--- src/rtl/demod_pkg.sv ---
// demod_pkg: shared definitions for the demodulator control slice.
//   mode_t  : demodulator output selection carried on cfg_mode / out_mode
//   state_t : sequencer states (IDLE, APPLY, SETTLE, RUN)
//   SETTLE_SAMPLES_DEF : default number of strobes discarded after a retune
package demod_pkg;

   typedef enum logic [1:0] {
      MODE_AM   = 2'd0,
      MODE_PM   = 2'd1,
      MODE_FM   = 2'd2,
      MODE_RSVD = 2'd3
   } mode_t;

   typedef enum logic [1:0] {
      ST_IDLE,
      ST_APPLY,
      ST_SETTLE,
      ST_RUN
   } state_t;

   localparam int unsigned SETTLE_SAMPLES_DEF = 8;

endpackage

--- src/rtl/demod_ctrl_if.sv ---
// demod_ctrl_if: configuration request channel and demodulated sample stream.
//   cfg_valid/cfg_ready        : tuning command handshake
//   cfg_fre_word/cfg_n/cfg_mode: tuning command payload
//   out_valid/out_ready        : sample stream handshake
//   out_data/out_mode          : selected sample and its mode tag
// master = host side (issues commands, consumes samples); slave = demod_ctrl.
interface demod_ctrl_if #(
   parameter int unsigned PHASE_WIDTH  = 32,
   parameter int unsigned OUTPUT_WIDTH = 24
);
   logic                    cfg_valid;
   logic                    cfg_ready;
   logic [PHASE_WIDTH-1:0]  cfg_fre_word;
   logic [15:0]             cfg_n;
   logic [1:0]              cfg_mode;
   logic                    out_valid;
   logic                    out_ready;
   logic [OUTPUT_WIDTH-1:0] out_data;
   logic [1:0]              out_mode;

   modport master (
      output cfg_valid, cfg_fre_word, cfg_n, cfg_mode, out_ready,
      input  cfg_ready, out_valid, out_data, out_mode
   );

   modport slave (
      input  cfg_valid, cfg_fre_word, cfg_n, cfg_mode, out_ready,
      output cfg_ready, out_valid, out_data, out_mode
   );
endinterface

--- src/rtl/demod_out_buf.sv ---
// demod_out_buf: single-entry valid/ready output register.
//   clk_in, RST        : clock, synchronous active-high reset
//   load               : new sample offered this cycle
//   clr_ovf            : clear the sticky overflow flag
//   din, din_mode      : sample and mode tag to capture
//   out_ready          : downstream accept
//   out_valid/out_data/out_mode : buffered sample
//   ovf                : sticky, a load arrived while the entry was full and not draining
module demod_out_buf
   import demod_pkg::*;
#(
   parameter int unsigned WIDTH = 24
) (
   input  logic             clk_in,
   input  logic             RST,
   input  logic             load,
   input  logic             clr_ovf,
   input  logic [WIDTH-1:0] din,
   input  mode_t            din_mode,
   input  logic             out_ready,
   output logic             out_valid,
   output logic [WIDTH-1:0] out_data,
   output mode_t            out_mode,
   output logic             ovf
);

   logic blocked;

   // Entry cannot accept: full and the consumer is not taking it this cycle.
   assign blocked = out_valid && !out_ready;

   always_ff @(posedge clk_in) begin
      if (RST) begin
         out_valid <= 1'b0;
         out_data  <= '0;
         out_mode  <= MODE_AM;
         ovf       <= 1'b0;
      end else begin
         if (load && blocked)
            ovf <= 1'b1;
         else if (clr_ovf)
            ovf <= 1'b0;

         if (load && !blocked) begin
            out_valid <= 1'b1;
            out_data  <= din;
            out_mode  <= din_mode;
         end else if (out_valid && out_ready) begin
            out_valid <= 1'b0;
         end
      end
   end

endmodule

--- src/rtl/demod_ctrl.sv ---
// demod_ctrl: configuration and output sequencer for the IQ demodulator chain.
//   clk_in, RST : clock, synchronous active-high reset
//   bus         : tuning command channel and sample output stream
//   N, Fre_word : decimation and NCO frequency word driven to the demodulator
//   dem_stb     : one-cycle strobe, new am_in/pm_in/fm_in results present
//   busy        : retune in progress (APPLY or SETTLE)
//   ovf         : sticky, sample dropped because the output entry was full
//   cfg_err     : sticky, reserved mode requested
module demod_ctrl
   import demod_pkg::*;
#(
   parameter int unsigned PHASE_WIDTH    = 32,
   parameter int unsigned OUTPUT_WIDTH   = 24,
   parameter int unsigned SETTLE_SAMPLES = SETTLE_SAMPLES_DEF,
   parameter logic [15:0] N_RESET        = 16'd1
) (
   input  logic                    clk_in,
   input  logic                    RST,
   demod_ctrl_if.slave             bus,
   output logic [15:0]             N,
   output logic [PHASE_WIDTH-1:0]  Fre_word,
   input  logic                    dem_stb,
   input  logic [OUTPUT_WIDTH-1:0] am_in,
   input  logic [OUTPUT_WIDTH-1:0] pm_in,
   input  logic [OUTPUT_WIDTH-1:0] fm_in,
   output logic                    busy,
   output logic                    ovf,
   output logic                    cfg_err
);

   state_t                  state;
   mode_t                   mode_q;
   mode_t                   req_mode;
   mode_t                   buf_mode;
   logic [15:0]             settle_cnt;
   logic                    cfg_hs;
   logic                    retune;
   logic                    sample_load;
   logic [OUTPUT_WIDTH-1:0] sel_sample;

   assign req_mode      = mode_t'(bus.cfg_mode);
   assign bus.cfg_ready = !RST && (state != ST_APPLY);
   assign cfg_hs        = bus.cfg_valid && bus.cfg_ready;
   assign retune        = cfg_hs && (req_mode != MODE_RSVD);
   assign busy          = (state == ST_APPLY) || (state == ST_SETTLE);

   // A retune in the same cycle wins over the strobe.
   assign sample_load   = dem_stb && (state == ST_RUN) && !retune;

   always_comb begin
      sel_sample = am_in;
      case (mode_q)
         MODE_PM: sel_sample = pm_in;
         MODE_FM: sel_sample = fm_in;
         default: sel_sample = am_in;
      endcase
   end

   always_ff @(posedge clk_in) begin
      if (RST) begin
         state      <= ST_IDLE;
         mode_q     <= MODE_AM;
         N          <= N_RESET;
         Fre_word   <= '0;
         settle_cnt <= '0;
         cfg_err    <= 1'b0;
      end else if (retune) begin
         state    <= ST_APPLY;
         mode_q   <= req_mode;
         N        <= bus.cfg_n;
         Fre_word <= bus.cfg_fre_word;
         cfg_err  <= 1'b0;
      end else begin
         // Reserved-mode request only flags; the sequencer keeps running.
         if (cfg_hs)
            cfg_err <= 1'b1;
         case (state)
            ST_APPLY: begin
               settle_cnt <= 16'(SETTLE_SAMPLES);
               state      <= ST_SETTLE;
            end
            ST_SETTLE: begin
               if (dem_stb) begin
                  settle_cnt <= settle_cnt - 16'd1;
                  if (settle_cnt == 16'd1)
                     state <= ST_RUN;
               end
            end
            default: ;
         endcase
      end
   end

   demod_out_buf #(
      .WIDTH (OUTPUT_WIDTH)
   ) u_out_buf (
      .clk_in    (clk_in),
      .RST       (RST),
      .load      (sample_load),
      .clr_ovf   (retune),
      .din       (sel_sample),
      .din_mode  (mode_q),
      .out_ready (bus.out_ready),
      .out_valid (bus.out_valid),
      .out_data  (bus.out_data),
      .out_mode  (buf_mode),
      .ovf       (ovf)
   );

   assign bus.out_mode = buf_mode;

endmodule

--- src/flat_wrapper.sv ---
// flat-port wrapper written by rule: the top's interface ports become plain ports
module demod_ctrl_flat import demod_pkg::*;
#(
   parameter int unsigned PHASE_WIDTH    = 32,
   parameter int unsigned OUTPUT_WIDTH   = 24,
   parameter int unsigned SETTLE_SAMPLES = SETTLE_SAMPLES_DEF,
   parameter logic [15:0] N_RESET        = 16'd1
)
  (clk_in, RST, N, Fre_word, dem_stb, am_in, pm_in, fm_in, busy, ovf, cfg_err, bus_cfg_valid, bus_cfg_fre_word, bus_cfg_n, bus_cfg_mode, bus_out_ready, bus_cfg_ready, bus_out_valid, bus_out_data, bus_out_mode);
  demod_ctrl_if #(.PHASE_WIDTH(PHASE_WIDTH), .OUTPUT_WIDTH(OUTPUT_WIDTH)) bus_i ();
  input  logic clk_in;
  input  logic RST;
  output logic [15:0] N;
  output logic [PHASE_WIDTH-1:0] Fre_word;
  input  logic dem_stb;
  input  logic [OUTPUT_WIDTH-1:0] am_in;
  input  logic [OUTPUT_WIDTH-1:0] pm_in;
  input  logic [OUTPUT_WIDTH-1:0] fm_in;
  output logic busy;
  output logic ovf;
  output logic cfg_err;
  input wire logic [$bits(bus_i.cfg_valid)-1:0] bus_cfg_valid;
  input wire logic [$bits(bus_i.cfg_fre_word)-1:0] bus_cfg_fre_word;
  input wire logic [$bits(bus_i.cfg_n)-1:0] bus_cfg_n;
  input wire logic [$bits(bus_i.cfg_mode)-1:0] bus_cfg_mode;
  input wire logic [$bits(bus_i.out_ready)-1:0] bus_out_ready;
  output wire logic [$bits(bus_i.cfg_ready)-1:0] bus_cfg_ready;
  output wire logic [$bits(bus_i.out_valid)-1:0] bus_out_valid;
  output wire logic [$bits(bus_i.out_data)-1:0] bus_out_data;
  output wire logic [$bits(bus_i.out_mode)-1:0] bus_out_mode;
  assign bus_i.cfg_valid = bus_cfg_valid;
  assign bus_i.cfg_fre_word = bus_cfg_fre_word;
  assign bus_i.cfg_n = bus_cfg_n;
  assign bus_i.cfg_mode = bus_cfg_mode;
  assign bus_i.out_ready = bus_out_ready;
  assign bus_cfg_ready = bus_i.cfg_ready;
  assign bus_out_valid = bus_i.out_valid;
  assign bus_out_data = bus_i.out_data;
  assign bus_out_mode = bus_i.out_mode;
  demod_ctrl #(.PHASE_WIDTH(PHASE_WIDTH), .OUTPUT_WIDTH(OUTPUT_WIDTH), .SETTLE_SAMPLES(SETTLE_SAMPLES), .N_RESET(N_RESET)) u_core (.clk_in(clk_in), .RST(RST), .bus(bus_i), .N(N), .Fre_word(Fre_word), .dem_stb(dem_stb), .am_in(am_in), .pm_in(pm_in), .fm_in(fm_in), .busy(busy), .ovf(ovf), .cfg_err(cfg_err));
endmodule
--- config.mk ---
export PLATFORM = ihp-sg13g2
export DESIGN_NAME = demod_ctrl_flat
export DESIGN_NICKNAME = d
export VERILOG_FILES = /design/src/rtl/demod_pkg.sv /design/src/rtl/demod_ctrl_if.sv /design/src/rtl/demod_out_buf.sv /design/src/rtl/demod_ctrl.sv /design/src/flat_wrapper.sv
export SDC_FILE = /design/constraint.sdc
export NUM_CORES = 1
export LEC_CHECK = 0
export BUFFER_PORTS_ARGS = -buffer_cell sg13g2_buf_4
export CORE_ASPECT_RATIO = 1.75
export CORE_MARGIN = 20
export CORE_UTILIZATION = 56
export CTS_CLUSTER_DIAMETER = 50
export DETAILED_ROUTE_END_ITERATION = 8
export HOLD_SLACK_MARGIN = 0.02
export PLACE_DENSITY_LB_ADDON = 0.3
export SLEW_MARGIN = 25
export SYNTH_ARGS = -nofsm -noshare
export SYNTH_HDL_FRONTEND = slang
export SYNTH_HIERARCHICAL = 1
export SYNTH_SLANG_ARGS = --single-unit
--- constraint.sdc ---
create_clock -name clk_in -period 3.05 [get_ports clk_in]
set_input_delay 0.61 -clock clk_in [delete_from_list [all_inputs] [get_ports clk_in]]
set_output_delay 0.61 -clock clk_in [all_outputs]
set_load 0.02 [all_outputs]
==> flow_results.org, run 1 <==
** Outcome
- Result of the run :: finished, violations left
- The final reports fail on fanout limit.

** Clock network
- Once the clock tree was built, the setup fixing pass inserted 0 buffers.
- The H-tree generated during clock tree synthesis spans 4 levels.
- Clock latency on the worst-skew pair, taken at its later pin, is slightly below 0.3 ns.
- CTS root buf :: buf_8
- Total CTS buffers :: 17
- TritonCTS built the clock tree.
- No sink is reached through more buffers than the 2 on the longest clock path.
- Hold_buf cts :: 0
- Clock-pin slew was measured on the worst setup and hold paths at approximately 0.03 ns.
- Number of clock sinks :: between 90 and 100
- Number of resized instances in the post-cts repair step :: 0

** STA
- After routing, the total negative slack on setup checks comes to 0 ns.
- Final hold violations :: 0
- Headroom to the max-slew limit came out at between 80 and 90%.
- In the finished design, the share of the clock period the worst path needs comes to a little over three fifths.
- Counting I/O delays and the setup requirement, the final critical path takes 1.92 ns.
- Setup violations remaining at the end of the flow were counted as 0.
- The number of max-fanout violations in the final report was 1.
- Between clock sinks in the finished design, the worst skew comes to between 0.004 and 0.005 ns.
- For the pin with the worst max-slew slack, the measured transition is between 0.3 and 0.4 ns.
- Count of final max-slew check failures :: 0
- Setup repair after global routing left no endpoint under its margin.
- Max Clock Freq :: approximately 0.52 GHz

** Synth
- Counting flops and latches in the post-synthesis netlist gives 97.
- Number of warnings printed during yosys synthesis :: 5
- Most common library cells after synthesis :: nand2_1 (102), dfrbpq_1 (97), a21oi_1 (86), nor2b_1 (53), mux2_1 (48)
- Of the post-synthesis cell area, the dominant cell type holds 48.9%.
- Number of distinct library cells after synthesis :: 38
- Synthesized instance count :: 600
- Library cell with the highest instance count after synthesis :: nand2_1
- Yosys top cell by area :: dfrbpq_1
- For this run, the leading register cell type out of synthesis is dfrbpq_1.
- In the post-synthesis netlist, the biggest area contributors are dfrbpq_1 (49%), mux2_1 (9.0%), a21oi_1 (8.0%).
- Synthesized area divided by synthesized cell count :: around 16 um^2
- Seq/Total Area, Yosys :: between 40 and 50%
- Summing every instance area after synthesis gives ~10000 um^2.

** Detailed routing
- Using the TritonRoute via totals, the vias-per-cell ratio works out to roughly 5.7.
- WL per Instance :: between 20 and 30 um
- The detailed router placed 5357 vias in this run.
- Remaining antenna violation count :: 0
- After detailed routing, the number of remaining DRC violations is 0.
- For this block, the initial DRC count from the detailed router was 398.
- Wires add up to roughly 26000 um.
- The pre-antenna-repair detailed-routing pass consisted of 4 iterations.

** Floorplan
- Floorplan die area :: roughly 30000 um^2
- The total area inside the core boundary comes to 16900 um^2.
- Effective utilization at floorplan :: a little under three fifths
- Die span in y :: 214 um
- between 200 and 250 I/O pins were placed.
- Tapcell Cnt :: 0
- The floorplan step set the die width to 140 um.
- Num rows :: between 40 and 50

** Global route
- Global-route layer with the greatest usage :: Metal2
- Leftover overflow at the end of global routing :: 0
- GRT Util Overall :: about an eighth
- Global routing consumed, on the Metal3 layer, between 10 and 15% of the routing resources.
- Vias in the first global route :: ~5.2k
- For this run, global-route usage on Metal4 was measured as less than 1%.
- Pin count of the biggest net entering global routing :: 17
- Metal2 layer usage reported by global route :: roughly a third
- The first global-routing pass estimated 38500 um of wire.
- The initial antenna violation count is 0.

** Worst setup path
- At the worst endpoint, the arrival time is 2.06 ns.
- R2R cell count :: 9
- Data on the critical path is required at its endpoint by between 3 and 4 ns.
- Sort of element at the start of the critical path :: input pin
- The critical path starts at bus_cfg_valid.
- Launching point of the worst reg2reg path :: u_core/state[1]
- Type of the worst setup path :: input pin to flop
- RR Endpoint :: u_core/N[13]
- Critical Path Fanout Max :: 8
- R2R setup slack :: ~1.4 ns
- CP Capture Type :: flop

** Power
- Across the VDD grid, the largest voltage drop is roughly 0.0068 V.
- Internal power comes to about 2.8 mW.
- Power Dens Cells :: around 240 nW/um^2
- Combinational logic burns about an eighth of the power.
- Net switching is a little under a fifth of the power.
- Sequential cell fraction of total power :: between 50 and 60%
- Total leakage power :: roughly 310 nW
- Clock share of power :: between 30% and 40%
- P_sw :: approximately 0.64 mW

** Cells and area
- The number of antenna diodes in the final layout is 0.
- Final Instance Count excl. Fillers :: ~950
- Cells with a size suffix above 1 make up about a quarter of the layout.
- Fin nets :: between 1k and 1.5k
- The area growth from synthesis to layout is 45.8%.

** Placement
- At the end of routability-driven placement, the weighted congestion stood at between 0.6 and 0.7.
- Detailed placement ended at an HPWL of 20600 um.
- Input/output buffers :: approximately 200
- Including well taps, the total number of placed cells is 914.

** Min path
- Worst min-delay path category :: flop to flop
- In this run the most critical hold path is launched from u_core/Fre_word[26].
- The worst hold path passes through 2 cells.
- For hold timing, the worst endpoint is u_core/Fre_word[26].

** Flow run
- Number of maximum-capacitance violations :: 0
-- per-stage QoR --
| stage | instance area, um^2 | total power [mW] | hold WS, ns | worst slack [ns] | utilization, % |
|---|---|---|---|---|---|
| after CTS | 14200 | 3.45 | 0.307 | 1.15 | 83.8 |
| after global routing | 14200 | 3.55 | 0.326 | 1.04 | 83.8 |
| final | 14200 | 3.45 | 0.304 | 1.13 | 83.8 |
| after detailed placement | 13300 | 2.25 | 0.296 | 0.932 | 78.9 |
| after floorplan | 10400 | 2.06 | 0.281 | 1.40 | - |
| after global placement | 13300 | 2.23 | 0.289 | 1.01 | 78.9 |
-- layer usage --
metal | routed length, um | up-vias | part of all wire (%)
Metal2 | 14200 | 2442 | 55
Metal5 | 0 | - | 0
Metal1 | - | 2672 | -
Metal3 | 9690 | 243 | 38
Metal4 | 1860 | 0 | 7.2
-- state kept, by name (all words and copies together) (netlist names) --
signal                      count
u_core/Fre_word                32
u_core/N                       16
u_core/cfg_err                  1
u_core/mode_q                   2
u_core/settle_cnt              16
u_core/state                    2
u_core/u_out_buf/out_data      24
u_core/u_out_buf/out_mode       2
u_core/u_out_buf/out_valid      1
u_core/u_out_buf/ovf            1
-- layout by cell type, fill, tap and decap left out, drive strengths merged, types with 5 or more instances in the layout --
cell and n:
dfrbpq 97, nand2 103, nand2b 30, nor3 8
tiehi 97, nor2 44, a21oi 87, nand4 5
nor2b 53, and2 7, inv 21, mux2 54
buf 282, nor4 5, o21ai 32
-- critical path, stage by stage --
cell     delay, ns
buf_4         0.08
nor2b_1       0.20
nand3_1       0.14
buf_1         0.17
inv_2         0.11
buf_1         0.15
buf_1         0.19
buf_1         0.20
nand2_1       0.10
a21oi_1       0.12
-- power by group through the flow --
stage / clock network (mW) / registers, mW / logic [mW]
2_1_floorplan: 0 / 1.83 / 0.229
3_3_place_gp: 0 / 1.82 / 0.407
3_5_place_dp: 0 / 1.83 / 0.422
4_1_cts: 1.21 / 1.81 / 0.431
5_1_grt: 1.26 / 1.82 / 0.474
6_report: 1.20 / 1.81 / 0.438
-- logic make-up after synthesis --
family          after synthesis  synth area share [%]
simple gates                269                  23.2
compound gates              121                  11.4
flops                        97                  48.9
mux                          54                  10.2
buf+inv                      52                  5.30
xor+xnor                      5                 0.747
other cells                   2                 0.149
-- worst max-delay path by stage --
| stage | to | slack, ns | cells after the start |
|---|---|---|---|
| 3_5_place_dp | u_core/N[13] | 0.93 | 10 |
| 3_3_place_gp | u_core/u_out_buf/out_data[16] | 1.01 | 8 |
| 4_1_cts | bus_cfg_ready | 1.15 | 5 |
| 5_1_grt | u_core/N[13] | 1.04 | 10 |
| 6_report | u_core/N[13] | 1.13 | 10 |
| 2_1_floorplan | bus_cfg_ready | 1.40 | 4 |
-- layout make-up --
| cell class | instances | area (um^2) |
|---|---|---|
| tie | 97 | 704 |
| clock inverter | 15 | 81.6 |
| multi-input combinational | 449 | 4430 |
| sequential | 97 | 4750 |
| clock buffer | 17 | 749 |
| timing repair buffer | 265 | 3410 |
| fill | 563 | 2730 |
| inverter | 6 | 34.5 |
Power figures use the tool's default switching activity.
==> run 2: changes to the inputs <==
--- a/config.mk
+++ b/config.mk
@@ -8,7 +8,7 @@
 export BUFFER_PORTS_ARGS = -buffer_cell sg13g2_buf_4
 export CORE_ASPECT_RATIO = 1.75
 export CORE_MARGIN = 20
-export CORE_UTILIZATION = 56
+export CORE_UTILIZATION = 52
 export CTS_CLUSTER_DIAMETER = 50
 export DETAILED_ROUTE_END_ITERATION = 8
 export HOLD_SLACK_MARGIN = 0.02
==> constraint.sdc (replaced) <==
create_clock -name clk_in -period 1.8 [get_ports clk_in]
set_input_delay 0.36 -clock clk_in [delete_from_list [all_inputs] [get_ports clk_in]]
set_output_delay 0.36 -clock clk_in [all_outputs]
set_load 0.02 [all_outputs]
==> flow_results.org, run 2 (synthesis results as in run 1) <==
** Cells and area
- Fin nets :: approximately 1.1k
- Number of diodes :: 0
- Design area :: 14200 um^2
- Layout filler cell count :: between 700 and 800
- The top cell types in the final layout, fill and taps aside, are buf_4 (207), nand2_1 (102), dfrbpq_1 (97), tiehi (97), a21oi_1 (86).
- Registers take 4750 um^2.
- Registers with the most flip-flops :: u_core/Fre_word (32), u_core/u_out_buf/out_data (24)
- Final Instance Count excl. Fillers :: 951
- The library cell used most frequently in the layout, excluding fill and tap cells, is buf_4.
- Register with the most flip-flops :: u_core/Fre_word
- The multi-input combinational cells in the finished layout cover a total of 4430 um^2.
- Layout-stage area growth over the synthesis result :: 46.6%
- In the final layout, the share of cells above drive strength 1 is between 20 and 30%.
- The register with the most flip-flops in the layout has 32 of them.

** Global route
- Entering global routing, the biggest net connects 17 pins.
- The first global-routing pass estimated roughly 36000 um of wire.
- The via count of the first global-routing pass was around 5.1k.
- For this run the aggregate overflow at the end of global routing stands at 0.
- GRT Util Overall :: 10.5%
- The initial antenna violation count was 0.

** Clock network
- The H-tree was split into 4 levels.
- Bufs on Longest Clock Path :: 2
- Number of resized instances in the post-cts repair step :: 0
- TritonCTS built the clock tree.
- Hold repair after CTS inserted 0 buffers.
- Clock-pin slew was measured on the worst setup and hold paths at approximately 0.03 ns.
- Buffers inserted during clock tree synthesis total 17.
- Clock tree synthesis found a total of 97 sinks.
- Once the clock tree was built, the setup fixing pass inserted 0 buffers.
- Source-to-sink clock delay at the later pin of the worst-skew pair :: 0.30 ns
- The root buffer cell chosen for the clock tree is buf_8.

** Detailed routing
- Remaining antenna violation count :: 0
- Violation count after the first detailed-route iteration :: 329
- Using the TritonRoute via totals, the vias-per-cell ratio works out to about 5.5.
- DRC :: 0
- The routed layout has 5194 vias.
- The routed design has approximately 24000 um of wire.
- WL per Instance :: ~26 um
- The first detailed-routing pass ran for 5 iterations.

** Floorplan
- After floorplanning, the core was sized to cover about 18000 um^2.
- In this run the count of I/O pins placed on the die edge is just over 200.
- The initial utilization of the core area, before any placement, comes to between 50% and 60%.
- Chip Width :: approximately 140 um
- Floorplan die area :: 31700 um^2
- Num rows :: 47
- Tapcell Cnt :: 0
- Die span in y :: approximately 220 um

** Min path
- Along the worst hold path, the cell count comes to 3.
- The min-delay analysis places its worst path in the category input pin to flop.

** Worst setup path
- Sort of element at the start of the critical path :: flop
- Worst path required time :: roughly 1.4 ns
- Critical Path Fanout Max :: 7
- R2R cell count :: 7
- Type of the worst setup path :: flop to primary output
- CP Capture Type :: primary output
- For the worst setup path, the data arrival time is 1.13 ns.

** STA
- Worst slew pin tran :: between 0.3 and 0.4 ns
- For this run, the top clock speed supported by timing is between 0.6 and 0.7 GHz.
- Final hold violations :: 0
- Clock skew on the completed layout was measured at ~0.0082 ns.
- The number of max-slew violations in the final report came to 0.
- Setup violations remaining at the end of the flow were counted as 0.
- The number of max-fanout violations in the final report came to 1.
- Setup total negative slack on the finished layout was measured at 0 ns.
- Time the worst path needs with I/O delays and setup :: 1.49 ns
- RSZ-0062 raised after global routing :: no
- Worst slew margin relative to its limit :: between 80% and 90%
- The final critical path takes up between 80 and 90% of the cycle.

** Placement
- Input and output buffers added on the ports amount to slightly above 200.
- At the end of routability-driven placement, the weighted congestion stood at between 0.6 and 0.7.
- Placed cell areas :: roughly 13000 um^2
- Number of cells after detailed placement :: 919
- Dpl hpwl :: around 20000 um

** Power
- Power spread over the standard cell area amounts to 409 nW/um^2.
- Across the VDD grid, the largest voltage drop is between 0.005 and 0.006 V.
- Total leakage power :: roughly 370 nW
- Overall power after layout :: roughly 5.8 mW

** Outcome
- Result of the run :: finished, violations left
- The checks that failed: fanout limit.

** Flow run
- The tool flagged a number of max-cap violations equal to 0.
## run 2: stage by stage
step	setup slack (ns)	hold WS, ns	utilization [%]
after CTS	0.285	0.207	78.0
after floorplan	0.581	0.281	-
after global placement	0.267	0.290	73.5
after global routing	0.197	0.201	78.0
final	0.310	0.230	78.0
after detailed placement	0.158	0.295	73.5
## run 2: critical path, stage by stage (launching register included)
cell and delay, ns:
dfrbpq_1 0.23, nand2b_1 0.15, nand2b_1 0.21, inv_1 0.11, buf_4 0.13
## run 2: area by class of cell
cell class	count	area share, %
clock buffers	17	5.26
clock inverters	15	0.573
multi-input cells	449	31.1
tie cells	97	4.94
flip-flops and latches	97	33.4
inverters	6	0.242
repair buffers	270	24.5
## run 2: final timing paths
kind                                      startpoint             endpoint  slack, ns
worst max-delay path                 u_core/state[1]        bus_cfg_ready       0.31
worst min-delay path            bus_cfg_fre_word[30]  u_core/Fre_word[30]       0.23
worst max register to register       u_core/state[1]  u_core/Fre_word[23]       0.42
worst min register to register   u_core/Fre_word[21]  u_core/Fre_word[21]       0.30
## run 2: power breakdown
part | total [mW] | switching [mW] | internal, mW
combinational | 0.728 | 0.345 | 0.383
clock | 2.02 | 0.667 | 1.35
sequential | 3.07 | 0.0455 | 3.02
total | 5.82 | 1.06 | 4.76
## run 2: per-layer routing
| layer | global-route usage, % | vias up | wire length [um] |
|---|---|---|---|
| Metal5 | 0 | - | 31 |
| Metal4 | 0.0871 | 2 | 981 |
| Metal3 | 14.2 | 151 | 9550 |
| Metal2 | 29.4 | 2366 | 13800 |
| Metal1 | - | 2675 | - |
==> run 3: changes to the inputs <==
==> constraint.sdc (replaced) <==
create_clock -name clk_in -period 1.4 [get_ports clk_in]
set_input_delay 0.28 -clock clk_in [delete_from_list [all_inputs] [get_ports clk_in]]
set_output_delay 0.28 -clock clk_in [all_outputs]
set_load 0.02 [all_outputs]
==> flow_results.org, run 3 (synthesis results as in run 1) <==
** Outcome
- The run finished, with violations left.
- The final reports fail on fanout limit.

** Worst setup path
- STA classifies the critical path startpoint as a flop.
- In this run the worst path has a maximum fanout of 8.
- Critical Path AT :: between 1 and 1.5 ns
- Worst path required time :: 1.58 ns
- Type of the worst setup path :: flop to flop
- CP Capture Type :: flop

** STA
- Number of max-fanout violations in the final report :: 1
- RSZ-0062 raised after global routing :: no
- Worst slew margin relative to its limit :: a little under nine tenths
- Setup violations remaining at the end of the flow were counted as 0.
- The final critical path takes up approximately 92% of the cycle.
- Count of final max-slew check failures :: 0
- Time the worst path needs with I/O delays and setup :: roughly 1.3 ns
- Worst slew pin tran :: 0.355 ns
- Clock skew on the completed layout was measured at approximately 0.007 ns.
- Based on the critical path, the design can be clocked at up to approximately 0.78 GHz.
- Setup total negative slack on the finished layout was measured at 0 ns.
- The final hold violation count was 0.

** Detailed routing
- Dividing the detail-routed wire length by the instance count gives approximately 25 um.
- Number of iterations in the first detailed-routing pass :: 5
- Across all layers, the routed design uses about 5.2k vias.
- Remaining antenna violation count :: 0
- Violation count after the first detailed-route iteration :: between 300 and 400
- DRC :: 0
- After detailed routing, the total wire length is approximately 24000 um.
- Ratio of routed vias to standard cells :: around 5.4

** Global route
- Vias in the first global route :: between 5k and 6k
- Pin count of the biggest net entering global routing :: 17
- Leftover overflow at the end of global routing :: 0
- The initial antenna violation count came to 0.
- GRT Util Overall :: 10.5%
- Global-route wire length before repair :: around 36000 um

** Placement
- Input and output buffers added on the ports amount to a little over 200.
- Once detailed placement completed, the half-perimeter wirelength came to just over 20000 um.
- Gpl congestion :: just over 0.6

** Clock network
- The tree is rooted in a buf_8.
- Hold_buf cts :: 0
- Number of clock sinks :: between 90 and 100
- # H-tree levels :: 4
- Source-to-sink clock delay at the later pin of the worst-skew pair :: between 0.2 and 0.3 ns
- Clock tree synthesis inserted a total of 17 buffers.
- Post-CTS Repair Setup Buffers :: 0
- TritonCTS clock tree :: done
- Bufs on Longest Clock Path :: 2
- Clk pin slew, worst setup/hold paths :: 0.03 ns

** Power
- Dividing total power by cell area gives a power density of between 500 and 600 nW/um^2.
- Total leakage power :: ~370 nW
- Power comes to about 7.5 mW.
- Max rail drop VDD :: a little over 0.006 V

** Cells and area
- Layout-stage area growth over the synthesis result :: 49.3%
- Layout filler cell count :: 715
- Counting flops per register, the top entry is u_core/Fre_word.
- The largest registers in the layout are u_core/Fre_word (32), u_core/u_out_buf/out_data (24).
- Most common library cell in the layout ignoring fill and taps :: buf_4
- At the end of the flow, the number of nets in the layout was roughly 1.1k.
- The register with the most flip-flops in the layout has 32 of them.
- 0 antenna diodes ended up in the layout.
- Share of cells above drive strength 1 :: around a quarter
- Leading cell types in the layout, fill and taps excluded :: buf_4 (207), nand2_1 (102), dfrbpq_1 (97), tiehi (97), a21oi_1 (86)

** Floorplan
- The die covers approximately 32000 um^2.
- Top Ports :: slightly above 200
- In this run the standard cell core region covers 18200 um^2.
- Tapcell Cnt :: 0
- Measured along the x axis, the die boundary spans approximately 140 um.
- The die is 221 um tall.
- The initial utilization of the core area, before any placement, comes to a little over half.
- Num rows :: between 40 and 50

** Flow run
- Max-cap violations in this run came to 0.

** Min path
- The min-delay analysis places its worst path in the category input pin to flop.
-- run 3: cell types whose count changed in the layout (fill, tap and decap cells not counted) --
cell,delta
buf_2,+3
buf_8,+6
buf_1,+13
-- run 3: final timing paths --
kind / cells past startpoint / endpoint / slack, ns / startpoint
max: 10 / u_core/u_out_buf/out_data[3] / 0.11 / u_core/mode_q[1]
min: 3 / u_core/Fre_word[10] / 0.15 / bus_cfg_fre_word[10]
max reg2reg: 10 / u_core/u_out_buf/out_data[3] / 0.11 / u_core/mode_q[1]
min reg2reg: 2 / u_core/Fre_word[18] / 0.30 / u_core/Fre_word[18]
-- run 3: final cells by class --
type / instances / area (um^2) / area share, %
clock buffers: 17 / 749 / 5.17
tie cells: 97 / 704 / 4.85
repair buffers: 292 / 3750 / 25.9
clock inverters: 15 / 81.6 / 0.563
flip-flops and latches: 97 / 4750 / 32.8
multi-input cells: 449 / 4430 / 30.6
inverters: 6 / 34.5 / 0.238
-- run 3: timing repair --
action / in CTS / in global routing
gates resized for setup: 0 / 2
setup endpoints to repair: 0 / 2
endpoints found under the hold margin: 0 / 0
-- run 3: routing by layer --
layer	share of wire [%]	track usage [%]	wire [um]	vias up
Metal3	40	14.6	9780	179
Metal1	-	-	-	2721
Metal4	4.3	0.0290	1050	2
Metal2	55	28.9	13500	2318
Metal5	0.0082	0	2	-
-- run 3: critical path, cell delays in order (launching register included) --
cell	delay, ns
dfrbpq_1	0.20
buf_4	0.12
buf_2	0.07
buf_1	0.13
buf_4	0.15
buf_1	0.09
nand2b_1	0.07
o21ai_1	0.05
a21oi_1	0.09
nor2b_1	0.08
mux2_1	0.11
-- run 3: report_power, final --
| part | switching, mW | internal (mW) |
|---|---|---|
| clock | 0.853 | 1.74 |
| combinational | 0.455 | 0.518 |
| sequential | 0.0543 | 3.89 |
| total | 1.36 | 6.15 |
-- run 3: stage by stage --
stage                     hold WS, ns  area (um^2)  std cells  utilization [%]  worst slack, ns
after floorplan                 0.281        10400        695                -            0.241
after global placement          0.290        13700        939             74.8           0.0540
after detailed placement        0.293        13700        941             74.9           0.0293
after CTS                       0.131        14500        973             79.4           0.0330
after global routing            0.129        14500        973             79.5          0.00942
final                           0.155        14500        973             79.5            0.110
